--- config.mk ---
export PLATFORM = asap7
export DESIGN_NAME = fpu_op_sequencer
export DESIGN_NICKNAME = d
export VERILOG_FILES = /design/src/rtl/fpu_seq_pkg.sv /design/src/rtl/fpu_seq_acc.sv /design/src/rtl/fpu_op_sequencer.sv
export SDC_FILE = /design/constraint.sdc
export NUM_CORES = 1
export LEC_CHECK = 0
export ABC_AREA = 1
export BUFFER_PORTS_ARGS = -buffer_cell BUFx4_ASAP7_75t_R
export CAP_MARGIN = 25
export CORE_ASPECT_RATIO = 1.4
export CORE_MARGIN = 1
export CORE_UTILIZATION = 45
export CORNER = TC
export DETAILED_ROUTE_END_ITERATION = 8
export GPL_TIMING_DRIVEN = 0
export PLACE_DENSITY_LB_ADDON = 0.2
export REMOVE_ABC_BUFFERS = 1
export SETUP_SLACK_MARGIN = 10.0
export SLEW_MARGIN = 25
export SYNTH_ARGS = -nofsm -noshare
export SYNTH_HDL_FRONTEND = slang
export SYNTH_HIERARCHICAL = 1
export SYNTH_MINIMUM_KEEP_SIZE = 0
export SYNTH_SLANG_ARGS = --single-unit
--- constraint.sdc ---
# times in ps, capacitances in fF
create_clock -name clk -period 680 [get_ports clk]
set_input_delay 102 -clock clk [delete_from_list [all_inputs] [get_ports clk]]
set_output_delay 102 -clock clk [all_outputs]
set_load 10 [all_outputs]
--- src/rtl/fpu_seq_pkg.sv ---
// fpu_seq_pkg: shared codes, FSM states and per-op step rules for the FPU op sequencer
package fpu_seq_pkg;
  localparam logic [1:0] SRC_GPR  = 2'b00;
  localparam logic [1:0] SRC_ONE  = 2'b01;
  localparam logic [1:0] SRC_XMM  = 2'b10;
  localparam logic [1:0] SRC_NXMM = 2'b11;
  localparam logic [1:0] OP_MUL  = 2'b00;
  localparam logic [1:0] OP_CVT  = 2'b01;
  localparam logic [1:0] OP_DOT3 = 2'b10;
  localparam logic [1:0] OP_SUB  = 2'b11;
  typedef enum logic [1:0] {ST_IDLE, ST_ISSUE, ST_DRAIN, ST_RESP} state_t;
  function automatic logic [1:0] op_steps(input logic [1:0] op);
    return op == OP_DOT3 ? 2'd3 : op == OP_SUB ? 2'd2 : 2'd1;
  endfunction
  function automatic logic [1:0] sel_a(input logic [1:0] op, input logic [1:0] step);
    return op == OP_CVT ? SRC_GPR : (op == OP_SUB && step == 2'd1) ? SRC_NXMM : SRC_XMM;
  endfunction
  function automatic logic [1:0] sel_b(input logic [1:0] op);
    return (op == OP_CVT || op == OP_SUB) ? SRC_ONE : SRC_XMM;
  endfunction
endpackage

--- src/rtl/fpu_seq_acc.sv ---
// fpu_seq_acc: result accumulator with clear/add; FPU_SEQ_SAT_EN makes the add saturate
module fpu_seq_acc #(
  parameter int DATA_W = 64
) (
  input  logic              clk,
  input  logic              reset,
  input  logic              i_clr,
  input  logic              i_add,
  input  logic [DATA_W-1:0] i_val,
  output logic [DATA_W-1:0] o_next
);
  logic [DATA_W-1:0] r_acc;
  logic [DATA_W-1:0] w_sum;
  logic [DATA_W-1:0] w_add;
  assign w_sum = r_acc + i_val;
`ifdef FPU_SEQ_SAT_EN
  logic w_ovf;
  assign w_ovf = (r_acc[DATA_W-1] == i_val[DATA_W-1]) && (w_sum[DATA_W-1] != r_acc[DATA_W-1]);
  assign w_add = w_ovf ? {r_acc[DATA_W-1], {(DATA_W-1){~r_acc[DATA_W-1]}}} : w_sum;
`else
  assign w_add = w_sum;
`endif
  assign o_next = i_clr ? '0 : i_add ? w_add : r_acc;
  // accumulator register; next value is exposed so the response can capture a same-cycle result
  always_ff @(posedge clk)
    if (reset) r_acc <= '0;
    else r_acc <= o_next;
endmodule

--- src/rtl/fpu_op_sequencer.sv ---
// fpu_op_sequencer: issues multi-step FPU macro-ops and returns the accumulated result (option FPU_SEQ_SAT_EN)
module fpu_op_sequencer
  import fpu_seq_pkg::*;
#(
  parameter int XMM_IDX_W      = 3,
  parameter int DATA_W         = 64,
  parameter int MAX_INFLIGHT_W = 2
) (
  input  logic                 clk,
  input  logic                 reset,
  input  logic                 cmd_valid,
  output logic                 cmd_ready,
  input  logic [1:0]           cmd_op,
  input  logic [XMM_IDX_W-1:0] cmd_xa,
  input  logic [XMM_IDX_W-1:0] cmd_xb,
  output logic [1:0]           src_a,
  output logic [1:0]           src_b,
  output logic [XMM_IDX_W-1:0] xs_idx_a,
  output logic [XMM_IDX_W-1:0] xs_idx_b,
  output logic                 fpu_issue,
  input  logic                 fpu_result_valid,
  input  logic [DATA_W-1:0]    fpu_result,
  output logic                 rsp_valid,
  input  logic                 rsp_ready,
  output logic [DATA_W-1:0]    rsp_data
);
  state_t                    r_state;
  logic [1:0]                r_op;
  logic [XMM_IDX_W-1:0]      r_xa, r_xb;
  logic [MAX_INFLIGHT_W-1:0] r_step, r_ret;
  logic [1:0]                r_src_a, r_src_b;
  logic [XMM_IDX_W-1:0]      r_idx_a, r_idx_b;
  logic                      r_issue, r_rsp_valid;
  logic [DATA_W-1:0]         r_rsp_data;
  logic                      w_accept, w_add, w_done, w_last;
  logic [MAX_INFLIGHT_W-1:0] w_ret_next, w_n, w_nstep;
  logic [1:0]                w_op;
  logic [XMM_IDX_W-1:0]      w_xa, w_xb, w_idx_a, w_idx_b;
  logic [DATA_W-1:0]         w_acc_next;
  assign cmd_ready  = (r_state == ST_IDLE) && !reset;
  assign w_accept   = cmd_valid && cmd_ready;
  assign w_add      = fpu_result_valid && (r_state == ST_ISSUE || r_state == ST_DRAIN);
  assign w_ret_next = r_ret + {{(MAX_INFLIGHT_W-1){1'b0}}, w_add};
  assign w_n        = op_steps(r_op);
  assign w_done     = w_ret_next == w_n;
  assign w_last     = (r_step + 1'b1) == w_n;
  // operand selects for the step issued next: step 0 of a new command, or the following step
  assign w_op       = w_accept ? cmd_op : r_op;
  assign w_xa       = w_accept ? cmd_xa : r_xa;
  assign w_xb       = w_accept ? cmd_xb : r_xb;
  assign w_nstep    = w_accept ? '0 : r_step + 1'b1;
  assign w_idx_a    = (w_op == OP_SUB && w_nstep == MAX_INFLIGHT_W'(1)) ? w_xb : w_xa + XMM_IDX_W'(w_nstep);
  assign w_idx_b    = w_xb + XMM_IDX_W'(w_nstep);
  assign src_a      = r_src_a;
  assign src_b      = r_src_b;
  assign xs_idx_a   = r_idx_a;
  assign xs_idx_b   = r_idx_b;
  assign fpu_issue  = r_issue;
  assign rsp_valid  = r_rsp_valid;
  assign rsp_data   = r_rsp_data;
  fpu_seq_acc #(.DATA_W(DATA_W)) u_acc (
    .clk    (clk),
    .reset  (reset),
    .i_clr  (w_accept),
    .i_add  (w_add),
    .i_val  (fpu_result),
    .o_next (w_acc_next)
  );
  // sequencing FSM with registered issue, operand-select and response outputs
  always_ff @(posedge clk) begin
    if (reset) begin
      r_state     <= ST_IDLE;
      r_op        <= '0;
      r_xa        <= '0;
      r_xb        <= '0;
      r_step      <= '0;
      r_ret       <= '0;
      r_src_a     <= SRC_GPR;
      r_src_b     <= SRC_GPR;
      r_idx_a     <= '0;
      r_idx_b     <= '0;
      r_issue     <= 1'b0;
      r_rsp_valid <= 1'b0;
      r_rsp_data  <= '0;
    end else begin
      unique case (r_state)
        ST_IDLE:
          if (w_accept) begin
            r_op    <= cmd_op;
            r_xa    <= cmd_xa;
            r_xb    <= cmd_xb;
            r_step  <= '0;
            r_ret   <= '0;
            r_issue <= 1'b1;
            r_src_a <= sel_a(w_op, w_nstep);
            r_src_b <= sel_b(w_op);
            r_idx_a <= w_idx_a;
            r_idx_b <= w_idx_b;
            r_state <= ST_ISSUE;
          end
        ST_ISSUE: begin
          r_ret <= w_ret_next;
          if (w_last) begin
            r_issue <= 1'b0;
            r_state <= w_done ? ST_RESP : ST_DRAIN;
            if (w_done) begin
              r_rsp_valid <= 1'b1;
              r_rsp_data  <= w_acc_next;
            end
          end else begin
            r_step  <= w_nstep;
            r_src_a <= sel_a(w_op, w_nstep);
            r_src_b <= sel_b(w_op);
            r_idx_a <= w_idx_a;
            r_idx_b <= w_idx_b;
          end
        end
        ST_DRAIN: begin
          r_ret <= w_ret_next;
          if (w_done) begin
            r_rsp_valid <= 1'b1;
            r_rsp_data  <= w_acc_next;
            r_state     <= ST_RESP;
          end
        end
        ST_RESP:
          if (rsp_ready) begin
            r_rsp_valid <= 1'b0;
            r_state     <= ST_IDLE;
          end
        default: r_state <= ST_IDLE;
      endcase
    end
  end
endmodule

After elaboration in Yosys (flattened, before gate mapping) --
Cells that the tools add are included.
Operators by class: $add $sub $neg 5, multiply operators 0, div/mod/pow operators 0, $lt $le $gt $ge 0, equality and inequality tests 15, shift operators 0, muxes and demuxes 44, bitwise logic cells 0, reductions and logical operators 19
Operator list (count):
- 64-bit two-way mux | 4
- 64-bit one-hot mux with 2 select lines | 1
- 64-bit adder | 1
- 2-bit two-way mux | 16
- 3-bit two-way mux | 7
- 2-bit one-hot mux with 2 select lines | 4
- 3-bit one-hot mux with 2 select lines | 2
- 2-bit equality test, second input constant | 5
- 3-bit AND reduction | 3
- 2-bit != test, second input constant | 4
- 2-bit one-hot mux with 4 select lines | 1
- 1-bit two-way mux | 7
- 3-bit by 2-bit adder with 3-bit output | 2
- 2-bit by 1-bit equality test with 1-bit output, second input constant | 3
- 2-bit nonzero test | 3
- 2-bit equality test | 2
- 1-bit logical AND | 4
- 2-bit AND reduction | 2
- 4-bit AND reduction | 1
- 1-bit one-hot mux with 3 select lines | 1
- 3-bit nonzero test | 1
- 2-bit by 1-bit adder with 2-bit output | 1
- 2-bit by 1-bit adder with 2-bit output, second input constant | 1
- 2-bit logical NOT | 1
- other kinds (5) | 6
Word-level totals: bits in registers 154, latch bits 0, RAM bits 0, bits in read-only memories 0, input port bits 77, output and inout port bits 77, memories kept 0

Depth between registers and ports, before layout --
Gate-level depths: netlist of the first run.
depth after elaboration 10, mapped depth 16, gate-level depth less buffers 16

Modules after synthesis --
The synthesis of the first run kept the hierarchy.
By module, submodules not included:
- fpu_seq_acc | instances 1, cells an instance 1554, area an instance 160.701 µm², sequential area each 18.662 µm²
- fpu_op_sequencer | instances 1, cells an instance 557, area an instance 79.694 µm², sequential area each 26.244 µm²

Worst setup path after synthesis of the first run --
OpenSTA, ideal clock, no wires.
path type in2reg, start input reset, end register r_rsp_data[60] (netlist: rsp_data[60]), arrival 392.1 ps, data required time 658.5 ps, slack 266.4 ps, stages on the path 12, buffers on the path 3, cells stage by stage BUFx2 > NOR2x2 > NAND2x2 > INVx3 > BUFx2 > BUFx2 > AO21x1 > INVx1 > OAI21x1 > INVx2 > NAND3x2 > AOI21x1
On the way: longest elaborated chain between the ends 7
Ends and longest elaborated chain:
- start: declaration | line fpu_op_sequencer.sv:10 | input logic reset,
- 1-bit logical NOT * | line fpu_op_sequencer.sv:40 | assign cmd_ready = (r_state == ST_IDLE) && !reset;
- 1-bit logical AND * | line fpu_op_sequencer.sv:40
- named net cmd_ready | line fpu_op_sequencer.sv:12 | output logic cmd_ready,
- 1-bit logical AND * | line fpu_op_sequencer.sv:41 | assign w_accept = cmd_valid && cmd_ready;
- named net w_accept | line fpu_op_sequencer.sv:35 | logic w_accept, w_add, w_done, w_last;
- 64-bit two-way mux * | line fpu_seq_acc.sv:23 | assign o_next = i_clr ? '0 : i_add ? w_add : r_acc;
- named net w_acc_next[60] | line fpu_op_sequencer.sv:39 | logic [DATA_W-1:0] w_acc_next;
- 64-bit two-way mux * | line fpu_op_sequencer.sv:106, fpu_op_sequencer.sv:120
- 64-bit two-way mux | line fpu_op_sequencer.sv:103 | if (w_last) begin
- 64-bit one-hot mux with 2 select lines * | line fpu_op_sequencer.sv:86 | unique case (r_state)
- end signal: assignment | line fpu_op_sequencer.sv:108 | r_rsp_data <= w_acc_next;
- end signal: assignment | line fpu_op_sequencer.sv:122 | r_rsp_data <= w_acc_next;
- end: declaration | line fpu_op_sequencer.sv:34 | logic [DATA_W-1:0] r_rsp_data;
The timed path passes the listed nets; every way through them passes the cells marked *. The select of a mux whose other input is x is not followed. A chain may end at the register's enable or synchronous reset.

Worst setup path after layout of the first run --
start register r_state[1], end register r_rsp_data[13] (netlist: rsp_data[13])
On the way: elaborated cells between the ends (all ways) 17, those cells by class add/sub (1); eq/ne (4); mux (5); reduce/logical (7)
RTL lines:
- start: declaration | line fpu_op_sequencer.sv:27 | state_t r_state;
- start signal: assignment | line fpu_op_sequencer.sv:105 | r_state <= w_done ? ST_RESP : ST_DRAIN;
- 2-bit logical NOT * | line fpu_op_sequencer.sv:40
- 1-bit logical AND * | line fpu_op_sequencer.sv:40
- 1-bit logical AND * | line fpu_op_sequencer.sv:41
- named net w_accept | line fpu_op_sequencer.sv:35
- 64-bit two-way mux * | line fpu_seq_acc.sv:23
- named net w_acc_next[13] | line fpu_op_sequencer.sv:39
- 64-bit two-way mux * | line fpu_op_sequencer.sv:106, fpu_op_sequencer.sv:120
- 64-bit two-way mux | line fpu_op_sequencer.sv:103
- 64-bit one-hot mux with 2 select lines * | line fpu_op_sequencer.sv:86
Marks and branches as above.

==> impl_results.md, run 1 <==
* Source of the worst register-to-register timing path: r_state[1]
* Area of the multi-input gates at 170 µm²
* Critical path's slowest cell: INVx1
* Fill count at 2,897
* Clock Skew at 8.99 ps
* Most repeated cell in the gate-level netlist after synthesis: INVx1
* PwrDens at 7130 mW/mm²
* WL per Instance at 2.25 µm
* Depth of the worst register-to-register path at 9
* Unrepaired setup endpoints after global routing: no
* Fraction of synthesized cell area taken by the top area cell type at 18.7%
* Number of nets in the final layout at 2,324
* Finished Cell Area at 270 µm²
* Launch instance of the worst min-delay path: xs_idx_b[1]
* Crit-path most repeated cell: OA21x2
* Level count of the clock H-tree at 4
* Endpoint of the worst hold-timing path: xs_idx_b[1]
* Max Cap Viol at 0
* Leakage power at 249 nW
* Area enclosed by the die boundary at 632 µm²
* Type of the worst setup path: reg -> reg
* Number of I/O port buffers at 153
* Period Utilization, post-route at 78.6%
* IR drop worst, VDD at 0.00281 V
* Register Area at 44.9 µm²
* Max Clock Freq at 1870 MHz
* Most frequent cells after synthesis: INVx1, OAI21x1, AOI21x1
* Sink Count at 154
* Sum of overflow across all layers after global routing at 0
* Wire length of the first global-routing pass at 8550 µm
* Number of global-route vias before repair at 16,300
* Critical path's largest stage delay at 117 ps
* Height of the chip at 29.3 µm
* M4 wire len at 276 µm
* Wire length on M2 at 1960 µm
* Layout-stage area growth over the synthesis result at 12.3%
* Post-synthesis sequential area ratio at 18.7%
* Most area-consuming cells after synthesis: DFFHQNx1, OAI21x1, AOI21x1
* Cell type with the highest aggregate area in the netlist: DFFHQNx1
* TritonCTS clock tree: done
* Total Routed Length at 5540 µm
* Number of gates resized after cts at 0
* Status: finished, final reports clean
* Root Driver: BUFx8
* Average vias per placed instance at 6.86
* Setup Buffers After CTS at 0
* Number of distinct library cell variants in the gate-level netlist after synthesis at 36
* Kind of launch point of the worst setup path: register
* Normalized max-slew margin at 44.4%
* Crit. End Element: register
* Minimum setup slack after placement at 112 ps
* Cell depth of the worst min-delay path at 1
* DP HPWL at 4730 µm
* Worst reg2reg setup slack at 146 ps
* Diode count at 0
* R2R Path End: rsp_data[13]
* Total routing usage reported by global routing at 10.8%
* Main flop type after synthesis: DFFHQNx1
* Synth Cell Area at 240 µm²
* Setup slack of the critical path after layout at 146 ps
* Number of remaining DRC errors at 0
* Fin. Hold Viols at 0
* Final ANT Viol Nets at 0
* Clock buffer count from CTS at 17
* Minimum clock period after layout at 534 ps
* Horizontal extent of the die at 21.5 µm
* Clock transition at the registers of the reported paths at 17 ps
* Tightest Pin Transition at 178 ps
* Pin count of the biggest net entering global routing at 55
* Critical path arrival at 596 ps
* Length of the first detailed-routing pass in iterations at 4
* Placeable core region at 526 µm²
* Core Rows at 100
* Via count at 16,900
* Share of post-route cells with drive strength above 1 at 24.9%
* Starting utilization of the core area at 45.7%
* Total Power at 1.93 mW
* Hold_ws at 53.4 ps
* Proportion of synthesized flip-flops having asynchronous set or reset at 0%
* Data required time at the worst endpoint at 742 ps
* Max Fanout on Critical Path at 54
* Yosys Warn Count at 33
* Clock insertion delay at the later pin of the skew report at 84 ps
* Worst-case clock buffer depth at 2
* Final setup violation count at 0
* Hold Crit Class: reg -> reg
* Number of synthesized register bits at 154
* Average instance area after synthesis at 0.114 µm²
* Count of final max-slew check failures at 0
* M3 routed WL at 3150 µm
* Final RePlAce weighted congestion at 0.619
* Top-level I/O count at 154
* Cell-by-cell trace of the critical path: NAND2x1 -> NOR2x2 -> NAND2x2 -> INVx3 -> INVx1 -> OA21x2 -> OA21x2 -> NAND3x2 -> AOI21x1
* Total cell area at the placement stage at 262 µm²
* DR iter-0 viols at 201
* Post-synthesis cell count at 2,111
* Count of hold-fix buffers inserted at cts at 0
[state kept, by name, indices dropped and copies added, names as in the netlist]
register,cells
src_a,2
r_step,2
u_acc/r_acc,64
rsp_data,64
src_b,2
fpu_issue,1
r_xb,3
xs_idx_a,3
xs_idx_b,3
r_state,2
r_ret,2
r_xa,3
rsp_valid,1
r_op,2
[cells by family (layout without fill, tap and decap cells)]
family | after synthesis | count (layout) | synth area share [%]
AOI/OAI and AO/OA | 675 | 675 | 31.9
xor gates and xnor gates | 130 | 130 | 8.72
adders and majority gates | 3 | 3 | 0.255
buffers and inverters | 467 | 613 | 10.7
DFF | 154 | 154 | 18.7
and+or+nand+nor | 682 | 682 | 29.7
[worst max-delay path, delay by kind of cell (launching register included)]
kind | cells | cell delay [ps]
AO/OA/AOI/OAI | 3 | 83
buffers and inverters | 2 | 200
flip-flops | 1 | 76
AND/OR/NAND/NOR | 4 | 128
[report_power, final]
group          internal, mW  total (mW)  leakage [nW]  switching (mW)
Sequential            0.344       0.395          34.0          0.0514
Combinational         0.434        1.18           203           0.746
Clock                 0.203       0.350          11.4           0.147
[final cells by class]
type | instances | area share (%)
Clock buffer | 20 | 2.25
Clock inverter | 12 | 0.842
Inverter | 390 | 6.44
Multi-Input combinational cell | 1490 | 62.9
Sequential cell | 154 | 16.6
Tap cell | 200 | 2.16
Timing Repair Buffer | 191 | 8.82
[how the worst max path moves through the flow]
stage / start / to / slack (ps)
after detailed placement: reset / rsp_data[19] / 112
after global placement: fpu_result_valid / rsp_data[15] / -375
after global routing: r_state[1] / rsp_data[17] / 128
final: r_state[1] / rsp_data[13] / 146
after floorplan: r_state[1] / r_state[0] / -242
after CTS: r_state[1] / rsp_data[19] / 150
[cells in the final DEF, fill, tap and decap left out, types with 4 or more instances in the layout]
| master | n |
|---|---|
| OA21x2 | 42 |
| BUFx24 | 5 |
| BUFx6f | 23 |
| XOR2x1 | 5 |
| BUFx16f | 19 |
| AND2x2 | 80 |
| NAND3x2 | 30 |
| INVx5 | 5 |
| NAND2x2 | 18 |
| BUFx12f | 7 |
| NOR2x1 | 238 |
| XOR2x2 | 65 |
| NOR3x1 | 5 |
| AND2x4 | 5 |
| AO21x1 | 64 |
| AOI21x1 | 239 |
| OAI21x1 | 318 |
| NAND2x1 | 231 |
| DFFHQNx1 | 154 |
| INVx1 | 374 |
| NOR2x2 | 18 |
| OR2x2 | 4 |
| AOI211x1 | 6 |
| INVx2 | 12 |
| XNOR2x2 | 57 |
| AND3x1 | 10 |
| BUFx4 | 152 |
| NAND3x1 | 40 |
[metrics by stage]
step | cells | TNS (ps) | utilization [%]
global placement | 2387 | -31360 | 48.1
CTS | 2457 | 0 | 51.3
floorplan | 2034 | -12526 | -
global route | 2457 | 0 | 51.3
finish | 2457 | 0 | 51.3
detailed placement | 2425 | 0 | 49.7
[per-layer routing]
layer,GRT usage [%],part of all wire [%],vias up
M3,25.7,57,556
M6,0,0,0
M5,2.54,2.7,0
M7,0,0,-
M1,-,-,6874
M4,2.17,5.0,120
M2,21.1,35,9317
Note: power is estimated with default switching activity, not from simulation.
==> run 2, diff against run 1 <==
--- a/config.mk
+++ b/config.mk
@@ -5,7 +5,7 @@
 export SDC_FILE = /design/constraint.sdc
 export NUM_CORES = 1
 export LEC_CHECK = 0
-export ABC_AREA = 1
+export ABC_AREA = 0
 export BUFFER_PORTS_ARGS = -buffer_cell BUFx4_ASAP7_75t_R
 export CAP_MARGIN = 25
 export CORE_ASPECT_RATIO = 1.4
==> constraint.sdc (replaced) <==
# times in ps, capacitances in fF
create_clock -name clk -period 450 [get_ports clk]
set_input_delay 67.5 -clock clk [delete_from_list [all_inputs] [get_ports clk]]
set_output_delay 67.5 -clock clk [all_outputs]
set_load 10 [all_outputs]
==> run 2 against run 1 <==
Net effect: the run now ends with negative setup slack unresolved; area after synthesis is 14% lower; sequential share of layout area increased by 2.0 points; critical path depth increased by 7; first-iteration DRC count rose by 130%; clock skew is 1.4 ps lower; clock power increased by 46%; cell count shrank 15%; power is 33% higher; clock-buffer cell count is 2 higher; synthesized cell count down 20%; cell area down 11%; critical path type unchanged; largest cell class unchanged; largest power group unchanged.
==> impl_results.md, run 2 <==
* Worst-case clock buffer depth at 2 (unchanged)
* Tightest Pin Transition at 194 ps (+15.8 ps)
* Leading cell type in the layout, fill and taps excluded: AND2x2
* Normalized max-slew margin at 39.5% (-4.9 points)
* Via count at 16,400 (-2.5%)
* Height of the chip at 27.4 µm (-6.8%)
* Synth Cell Area at 207 µm² (-14%)
* Non-filler instance count after layout at 2,091 (-15%)
* Net switching power of the design at 1.03 mW (+8.8%)
* Fill count at 2,428 (-16%)
* Max Fanout on Critical Path at 5 (-91%)
* Total Routed Length at 5350 µm (-3.5%)
* Type of the worst setup path: reg -> reg
* Status: finished with violations
* Starting utilization of the core area at 45.5% (-0.15 points)
* PwrDens at 10,600 mW/mm² (+48%)
* Crit. End Element: register
* Final RePlAce weighted congestion at 0.617 (-0.26%)
* Setup slack of the critical path after layout at -27.8 ps (-173 ps)
* Number of distinct library cell variants in the gate-level netlist after synthesis at 49 (+36%)
* Power share of the combinational group at 55.9% (-5.4 points)
* Placeable core region at 454 µm² (-14%)
* Clock transition at the registers of the reported paths at 15 ps (-2 ps)
* Cell Count Post-Placement at 1,966 (-19%)
* Critical path arrival at 554 ps (-42 ps)
* Number of nets in the final layout at 1,972 (-15%)
* Number of synthesized register bits at 154 (unchanged)
* Violated checks: negative setup slack
* Share of post-route cells with drive strength above 1 at 49.8% (+25 points)
* Kind of launch point of the worst setup path: register
* Number of global-route vias before repair at 15,100 (-7.3%)
* Most repeated cell in the gate-level netlist after synthesis: AND2x2
* Post-synthesis cell count at 1,694 (-20%)
* Number of I/O port buffers at 153 (unchanged)
* Horizontal extent of the die at 20.1 µm (-6.6%)
* Fraction of synthesized cell area taken by the top area cell type at 21.7% (+3.0 points)
* Fin. Hold Viols at 0 (unchanged)
* Core Rows at 93 (-7.0%)
* Main flop type after synthesis: DFFHQNx1
* Register Area at 45.0 µm² (about the same)
* Final ANT Viol Nets at 0 (unchanged)
* DP HPWL at 4090 µm (-14%)
* Diode count at 0 (unchanged)
* Total routing usage reported by global routing at 11.4% (+0.63 points)
* Data required time at the worst endpoint at 526 ps (-216 ps)
* Length of the first detailed-routing pass in iterations at 4 (unchanged)
* Layout-stage area growth over the synthesis result at 16.9%
* Root Driver: BUFx8
* Most frequent cells after synthesis: AND2x2, INVx1, DFFHQNx1
* Count of final max-slew check failures at 0 (unchanged)
* Design internal power at 1.53 mW (+56%)
* Final setup violation count at 24 (+24)
* Commonest cells after routing, fill and taps aside: AND2x2, INVx1, BUFx4, DFFHQNx1, OA211x2
* Clock Skew at 7.61 ps (-1.38 ps)
* Proportion of synthesized flip-flops having asynchronous set or reset at 0% (unchanged)
* Pin count of the biggest net entering global routing at 49 (-11%)
* Max Cap Viol at 0 (unchanged)
* TritonCTS clock tree: done
* Utilization after layout at 53.2% (+1.9 points)
* DR iter-0 viols at 456 (+130%)
* Cell type with the highest aggregate area in the netlist: DFFHQNx1
* Yosys Warn Count at 33 (unchanged)
* Count of hold-fix buffers inserted at cts at 0 (unchanged)
* Post-synthesis sequential area ratio at 21.7% (+3.0 points)
* Clock insertion delay at the later pin of the skew report at 82 ps (-2 ps)
* Average vias per placed instance at 7.87 (+15%)
* Minimum clock period after layout at 478 ps (-56.7 ps)
* Leakage power at 251 nW (+1.1%)
* Level count of the clock H-tree at 4 (unchanged)
* WL per Instance at 2.56 µm (+13%)
* Max Clock Freq at 2090 MHz (+12%)
* Unrepaired setup endpoints after global routing: yes
* Number of remaining DRC errors at 0 (unchanged)
* Final total negative setup slack at -333 ps (-333 ps)
* Area of the multi-input gates at 146 µm² (-14%)
* Fraction of power spent switching nets at 40.2% (-8.8 points)
* Sum of overflow across all layers after global routing at 0 (unchanged)
* IR drop worst, VDD at 0.00397 V (+41%)
* Area enclosed by the die boundary at 550 µm² (-13%)
* Clock buffer count from CTS at 17 (unchanged)
* Wire length of the first global-routing pass at 8010 µm (-6.3%)
* Average instance area after synthesis at 0.122 µm² (+7.2%)
* Sink Count at 154 (unchanged)
* Relative contribution of the clock network to total power at 20.0% (+1.8 points)
* Sequential cell fraction of total power at 24.1% (+3.6 points)
* Period Utilization, post-route at 106% (+28 points)
* Total Power at 2.56 mW (+33%)
* Hold Crit Class: in -> reg
* Most area-consuming cells after synthesis: DFFHQNx1, AND2x2, XNOR2x2
* Top-level I/O count at 154 (unchanged)
* Hold_ws at 20.2 ps (-33.2 ps)
run 2: cells by family after synthesis:
family | synth area share [%]
buffers and inverters | 8.19
flip-flops | 21.7
adder cells (fa/ha/maj) | 1.25
XOR/XNOR | 11.5
AND/OR/NAND/NOR | 27.1
AO/OA/AOI/OAI | 30.3
run 2: power groups by stage:
stage | registers [mW] | clock network (mW) | logic, mW
floorplan | 0.628 | 0 | 1.05
global placement | 0.634 | 0 | 1.29
detailed placement | 0.634 | 0 | 1.33
CTS | 0.620 | 0.516 | 1.38
global route | 0.621 | 0.530 | 1.48
finish | 0.617 | 0.511 | 1.43
run 2: path summary, 6_finish.rpt:
path | slack (ps) | end | startpoint | cells after the start
min | 20 | fpu_issue | cmd_valid | 2
min reg2reg | 59 | src_a[1] | src_a[1] | 1
max | -28 | rsp_data[24] | u_acc/r_acc[0] | 16
max reg2reg | -28 | rsp_data[24] | u_acc/r_acc[0] | 16
run 2: metrics by stage:
stage / setup WS [ps] / cell area (µm²)
after floorplan: -536 / 198
after CTS: -31.5 / 238
after detailed placement: -121 / 224
after global routing: -43.4 / 242
after global placement: -833 / 219
final: -27.8 / 242
run 2: area by class of cell:
type | instances | share of cell area (%)
inverters | 194 | 3.65
clock inverters | 10 | 0.748
repair buffers | 267 | 11.9
flip-flops and latches | 154 | 18.6
multi-input cells | 1258 | 60.3
clock buffers | 22 | 2.55
well taps | 186 | 2.24
run 2: layer usage:
layer / part of all wire (%) / wire length [µm] / up-vias / GRT usage, %
M1: - / - / 6397 / -
M7: 0 / 0 / - / 0
M5: 2.7 / 145 / 2 / 3.18
M6: 0 / 0 / 0 / 0
M3: 56 / 2970 / 800 / 26.6
M4: 7.3 / 388 / 121 / 2.67
M2: 34 / 1840 / 9126 / 22.3
run 2: critical path: stages, from the launching register on:
cell	delay (ps)
DFFHQNx1	53
INVx1	15
AND2x2	23
FAx1	22
INVx1	15
MAJx2	28
AO211x2	32
AO31x2	31
AOI211x1	36
OAI21x1	26
BUFx6f	24
XNOR2x2	35
AND2x2	19
XNOR2x2	32
NOR2x1	11
AO221x1	32
OA211x2	35
run 2: timing repair:
| item | in CTS | in global routing |
|---|---|---|
| resized for setup | 24 | 11 |
| setup buffers | 55 | 37 |
| pin swaps | 80 | 82 |
| gates cloned | 1 | 1 |
| setup endpoints to repair | 93 | 71 |
==> run 3, diff against run 2 <==
--- a/config.mk
+++ b/config.mk
@@ -14,7 +14,7 @@
 export CORNER = TC
 export DETAILED_ROUTE_END_ITERATION = 8
 export GPL_TIMING_DRIVEN = 0
-export PLACE_DENSITY_LB_ADDON = 0.2
+export PLACE_DENSITY = 0.78
 export REMOVE_ABC_BUFFERS = 1
 export SETUP_SLACK_MARGIN = 10.0
 export SLEW_MARGIN = 25
==> run 3 against run 2 <==
Net effect: global-route usage fell by 0.29 points; the run still ends with negative setup slack unresolved; maximum frequency shrank 1.2%; sequential cell count did not move; first-iteration DRC count increased by 11%; power is 2.4% higher.
==> impl_results.md, run 3 (synthesis results as in run 2) <==
* Status: finished with violations
* Violated checks: negative setup slack
* Pin count of the biggest net entering global routing at 44 (-10%)
* Hold Crit Class: in -> reg
* Normalized max-slew margin at 42.6% (+3.1 points)
* Via count at 16,800 (+2.2%)
* Source of the worst register-to-register timing path: u_acc/r_acc[0]
* Commonest cells after routing, fill and taps aside: AND2x2, INVx1, BUFx4, DFFHQNx1, OA211x2
* Data required time at the worst endpoint at 525 ps (about the same)
* Leading cell type in the layout, fill and taps excluded: AND2x2
* Top layer reached by signal wires: M5
* Diode count at 0 (unchanged)
* Cell depth of the worst min-delay path at 2 (unchanged)
* M3 routed WL at 2820 µm (-5.1%)
* Area enclosed by the die boundary at 550 µm² (unchanged)
* Worst reg2reg setup slack at -34 ps (-6 ps)
* Power share of the combinational group at 54.4% (-1.5 points)
* Finished Cell Area at 242 µm² (+0.34%)
* Period Utilization, post-route at 108% (+1.3 points)
* Number of remaining DRC errors at 0 (unchanged)
* Final RePlAce weighted congestion at 0.644 (+4.4%)
* Final setup violation count at 37 (+54%)
* DP HPWL at 4010 µm (-1.9%)
* Minimum clock period after layout at 484 ps (+6.04 ps)
* Count of hold-fix buffers inserted at cts at 0 (unchanged)
* IR drop worst, VDD at 0.00429 V (+8.2%)
* Relative contribution of the clock network to total power at 21.9% (+1.9 points)
* Clock Skew at 12.9 ps (+5.31 ps)
* Total Routed Length at 5240 µm (-2.1%)
* Worst-case clock buffer depth at 2 (unchanged)
* Count of final max-slew check failures at 0 (unchanged)
* Starting utilization of the core area at 45.5% (unchanged)
* Number of nets in the final layout at 1,969 (-0.15%)
* Final ANT Viol Nets at 0 (unchanged)
* Depth of the worst register-to-register path at 16 (unchanged)
* Type of the worst setup path: reg -> reg
* Fin. Hold Viols at 0 (unchanged)
* Setup slack of the critical path after layout at -33.8 ps (-6.04 ps)
* Capture point of the worst path: rsp_data[32]
* Fraction of power spent switching nets at 38.8% (-1.4 points)
* Leakage power at 254 nW (+0.88%)
* PwrDens at 10,800 mW/mm² (+2.0%)
* Clock insertion delay at the later pin of the skew report at 87 ps (+5 ps)
* Total routing usage reported by global routing at 11.1% (-0.29 points)
* Cell Count Post-Placement at 1,966 (unchanged)
* Max Clock Freq at 2070 MHz (-1.2%)
* Layout-stage area growth over the synthesis result at 17.3%
* Launching instance or port of the critical path: u_acc/r_acc[0]
* Clock buffer count from CTS at 17 (unchanged)
* WL per Instance at 2.51 µm (-1.9%)
* Max Cap Viol at 0 (unchanged)
* Critical path arrival at 558 ps (+5 ps)
* Root Driver: BUFx8
* Wire length of the first global-routing pass at 7880 µm (-1.5%)
* Height of the chip at 27.4 µm (unchanged)
* Total cell area at the placement stage at 224 µm² (about the same)
* Top-level I/O count at 154 (unchanged)
* Minimum setup slack after placement at -97.8 ps (+22.8 ps)
* Number of I/O port buffers at 153 (unchanged)
* M4 wire len at 415 µm (+7.0%)
* Average vias per placed instance at 8.05 (+2.3%)
* Core Rows at 93 (unchanged)
* Net switching power of the design at 1.02 mW (-1.1%)
* Kind of launch point of the worst setup path: register
* Length of the first detailed-routing pass in iterations at 4 (unchanged)
* Level count of the clock H-tree at 4 (unchanged)
* Design internal power at 1.60 mW (+4.7%)
* Unrepaired setup endpoints after global routing: yes
* DR iter-0 viols at 504 (+11%)
* Sequential cell fraction of total power at 23.7% (-0.4 points)
* Horizontal extent of the die at 20.1 µm (unchanged)
* TritonCTS clock tree: done
* Number of global-route vias before repair at 15,100 (+0.013%)
* Max Fanout on Critical Path at 5 (unchanged)
* Sink Count at 154 (unchanged)
* R2R Path End: rsp_data[32]
* Non-filler instance count after layout at 2,088 (-0.14%)
* Share of post-route cells with drive strength above 1 at 49.7% (-0.079 points)
* Crit. End Element: register
* Clock transition at the registers of the reported paths at 16 ps (about the same)
* Tightest Pin Transition at 184 ps (-9.86 ps)
* Wire length on M2 at 1770 µm (-3.9%)
* Sum of overflow across all layers after global routing at 0 (unchanged)
* Placeable core region at 454 µm² (unchanged)
-- run 3: cell types whose count changed in the layout (fill, tap and decap cells not counted), sizes merged --
cell / change
BUF: +1
INV: -2
AO22: -1
CKINVDC: -1
-- run 3: repair_timing --
item | 4_1_cts | 5_1_grt
endpoints found under the setup margin | 90 | 68
pin swaps | 87 | 85
endpoints found under the hold margin | 0 | 0
gates cloned | 2 | 0
resized for setup | 23 | 16
setup buffers | 53 | 34
-- run 3: worst max-delay path, cell delays in order (launching register included) --
cell and delay, ps:
DFFHQNx1 53, INVx1 15, AND2x2 23, FAx1 21, INVx1 15, MAJx2 28
AO211x2 32, AO31x2 31, AOI211x1 37, OAI21x1 27, BUFx6f 25, AOI211x1 17
AO21x1 31, XNOR2x2 35, NOR2x1 11, AO221x1 33, OA211x2 35
-- run 3: per-layer routing --
metal	up-vias	track usage (%)
M7	-	0
M6	0	0
M5	0	4.02
M4	171	2.75
M3	999	25.1
M2	9245	21.7
M1	6389	-
-- run 3: final cells by class --
class | instances | area (µm²)
Clock buffer | 26 | 7.73
Clock inverter | 6 | 1.05
Fill cell | 2240 | 212
Inverter | 194 | 8.82
Multi-Input combinational cell | 1257 | 146
Sequential cell | 154 | 44.9
Tap cell | 186 | 5.42
Timing Repair Buffer | 264 | 28.7
Timing Repair inverter | 1 | 0.0583
-- run 3: worst min-delay path by stage --
stage,slack [ps],to,startpoint
global route,13,fpu_issue,cmd_valid
floorplan,56,src_a[1],src_a[1]
detailed placement,58,xs_idx_b[0],xs_idx_b[0]
finish,17,fpu_issue,cmd_valid
CTS,10,fpu_issue,cmd_valid
global placement,58,xs_idx_b[0],xs_idx_b[0]
-- run 3: power groups by stage --
stage | Combinational [mW] | Clock [mW] | Sequential (mW)
global placement | 1.28 | 0 | 0.633
global route | 1.47 | 0.590 | 0.625
CTS | 1.38 | 0.578 | 0.622
finish | 1.42 | 0.573 | 0.621
floorplan | 1.05 | 0 | 0.628
detailed placement | 1.33 | 0 | 0.634
-- run 3: metrics by stage --
| stage | setup TNS, ps | power, mW | util, % | hold WS, ps |
|---|---|---|---|---|
| 2_1_floorplan | -42558 | 1.68 | - | 55.8 |
| 6_report | -526 | 2.62 | 53.4 | 16.9 |
| 4_1_cts | -874 | 2.58 | 52.5 | 9.61 |
| 3_5_place_dp | -4217 | 1.96 | 49.4 | 58.1 |
| 3_3_place_gp | -73068 | 1.92 | 48.3 | 58.3 |
| 5_1_grt | -971 | 2.69 | 53.4 | 13.4 |
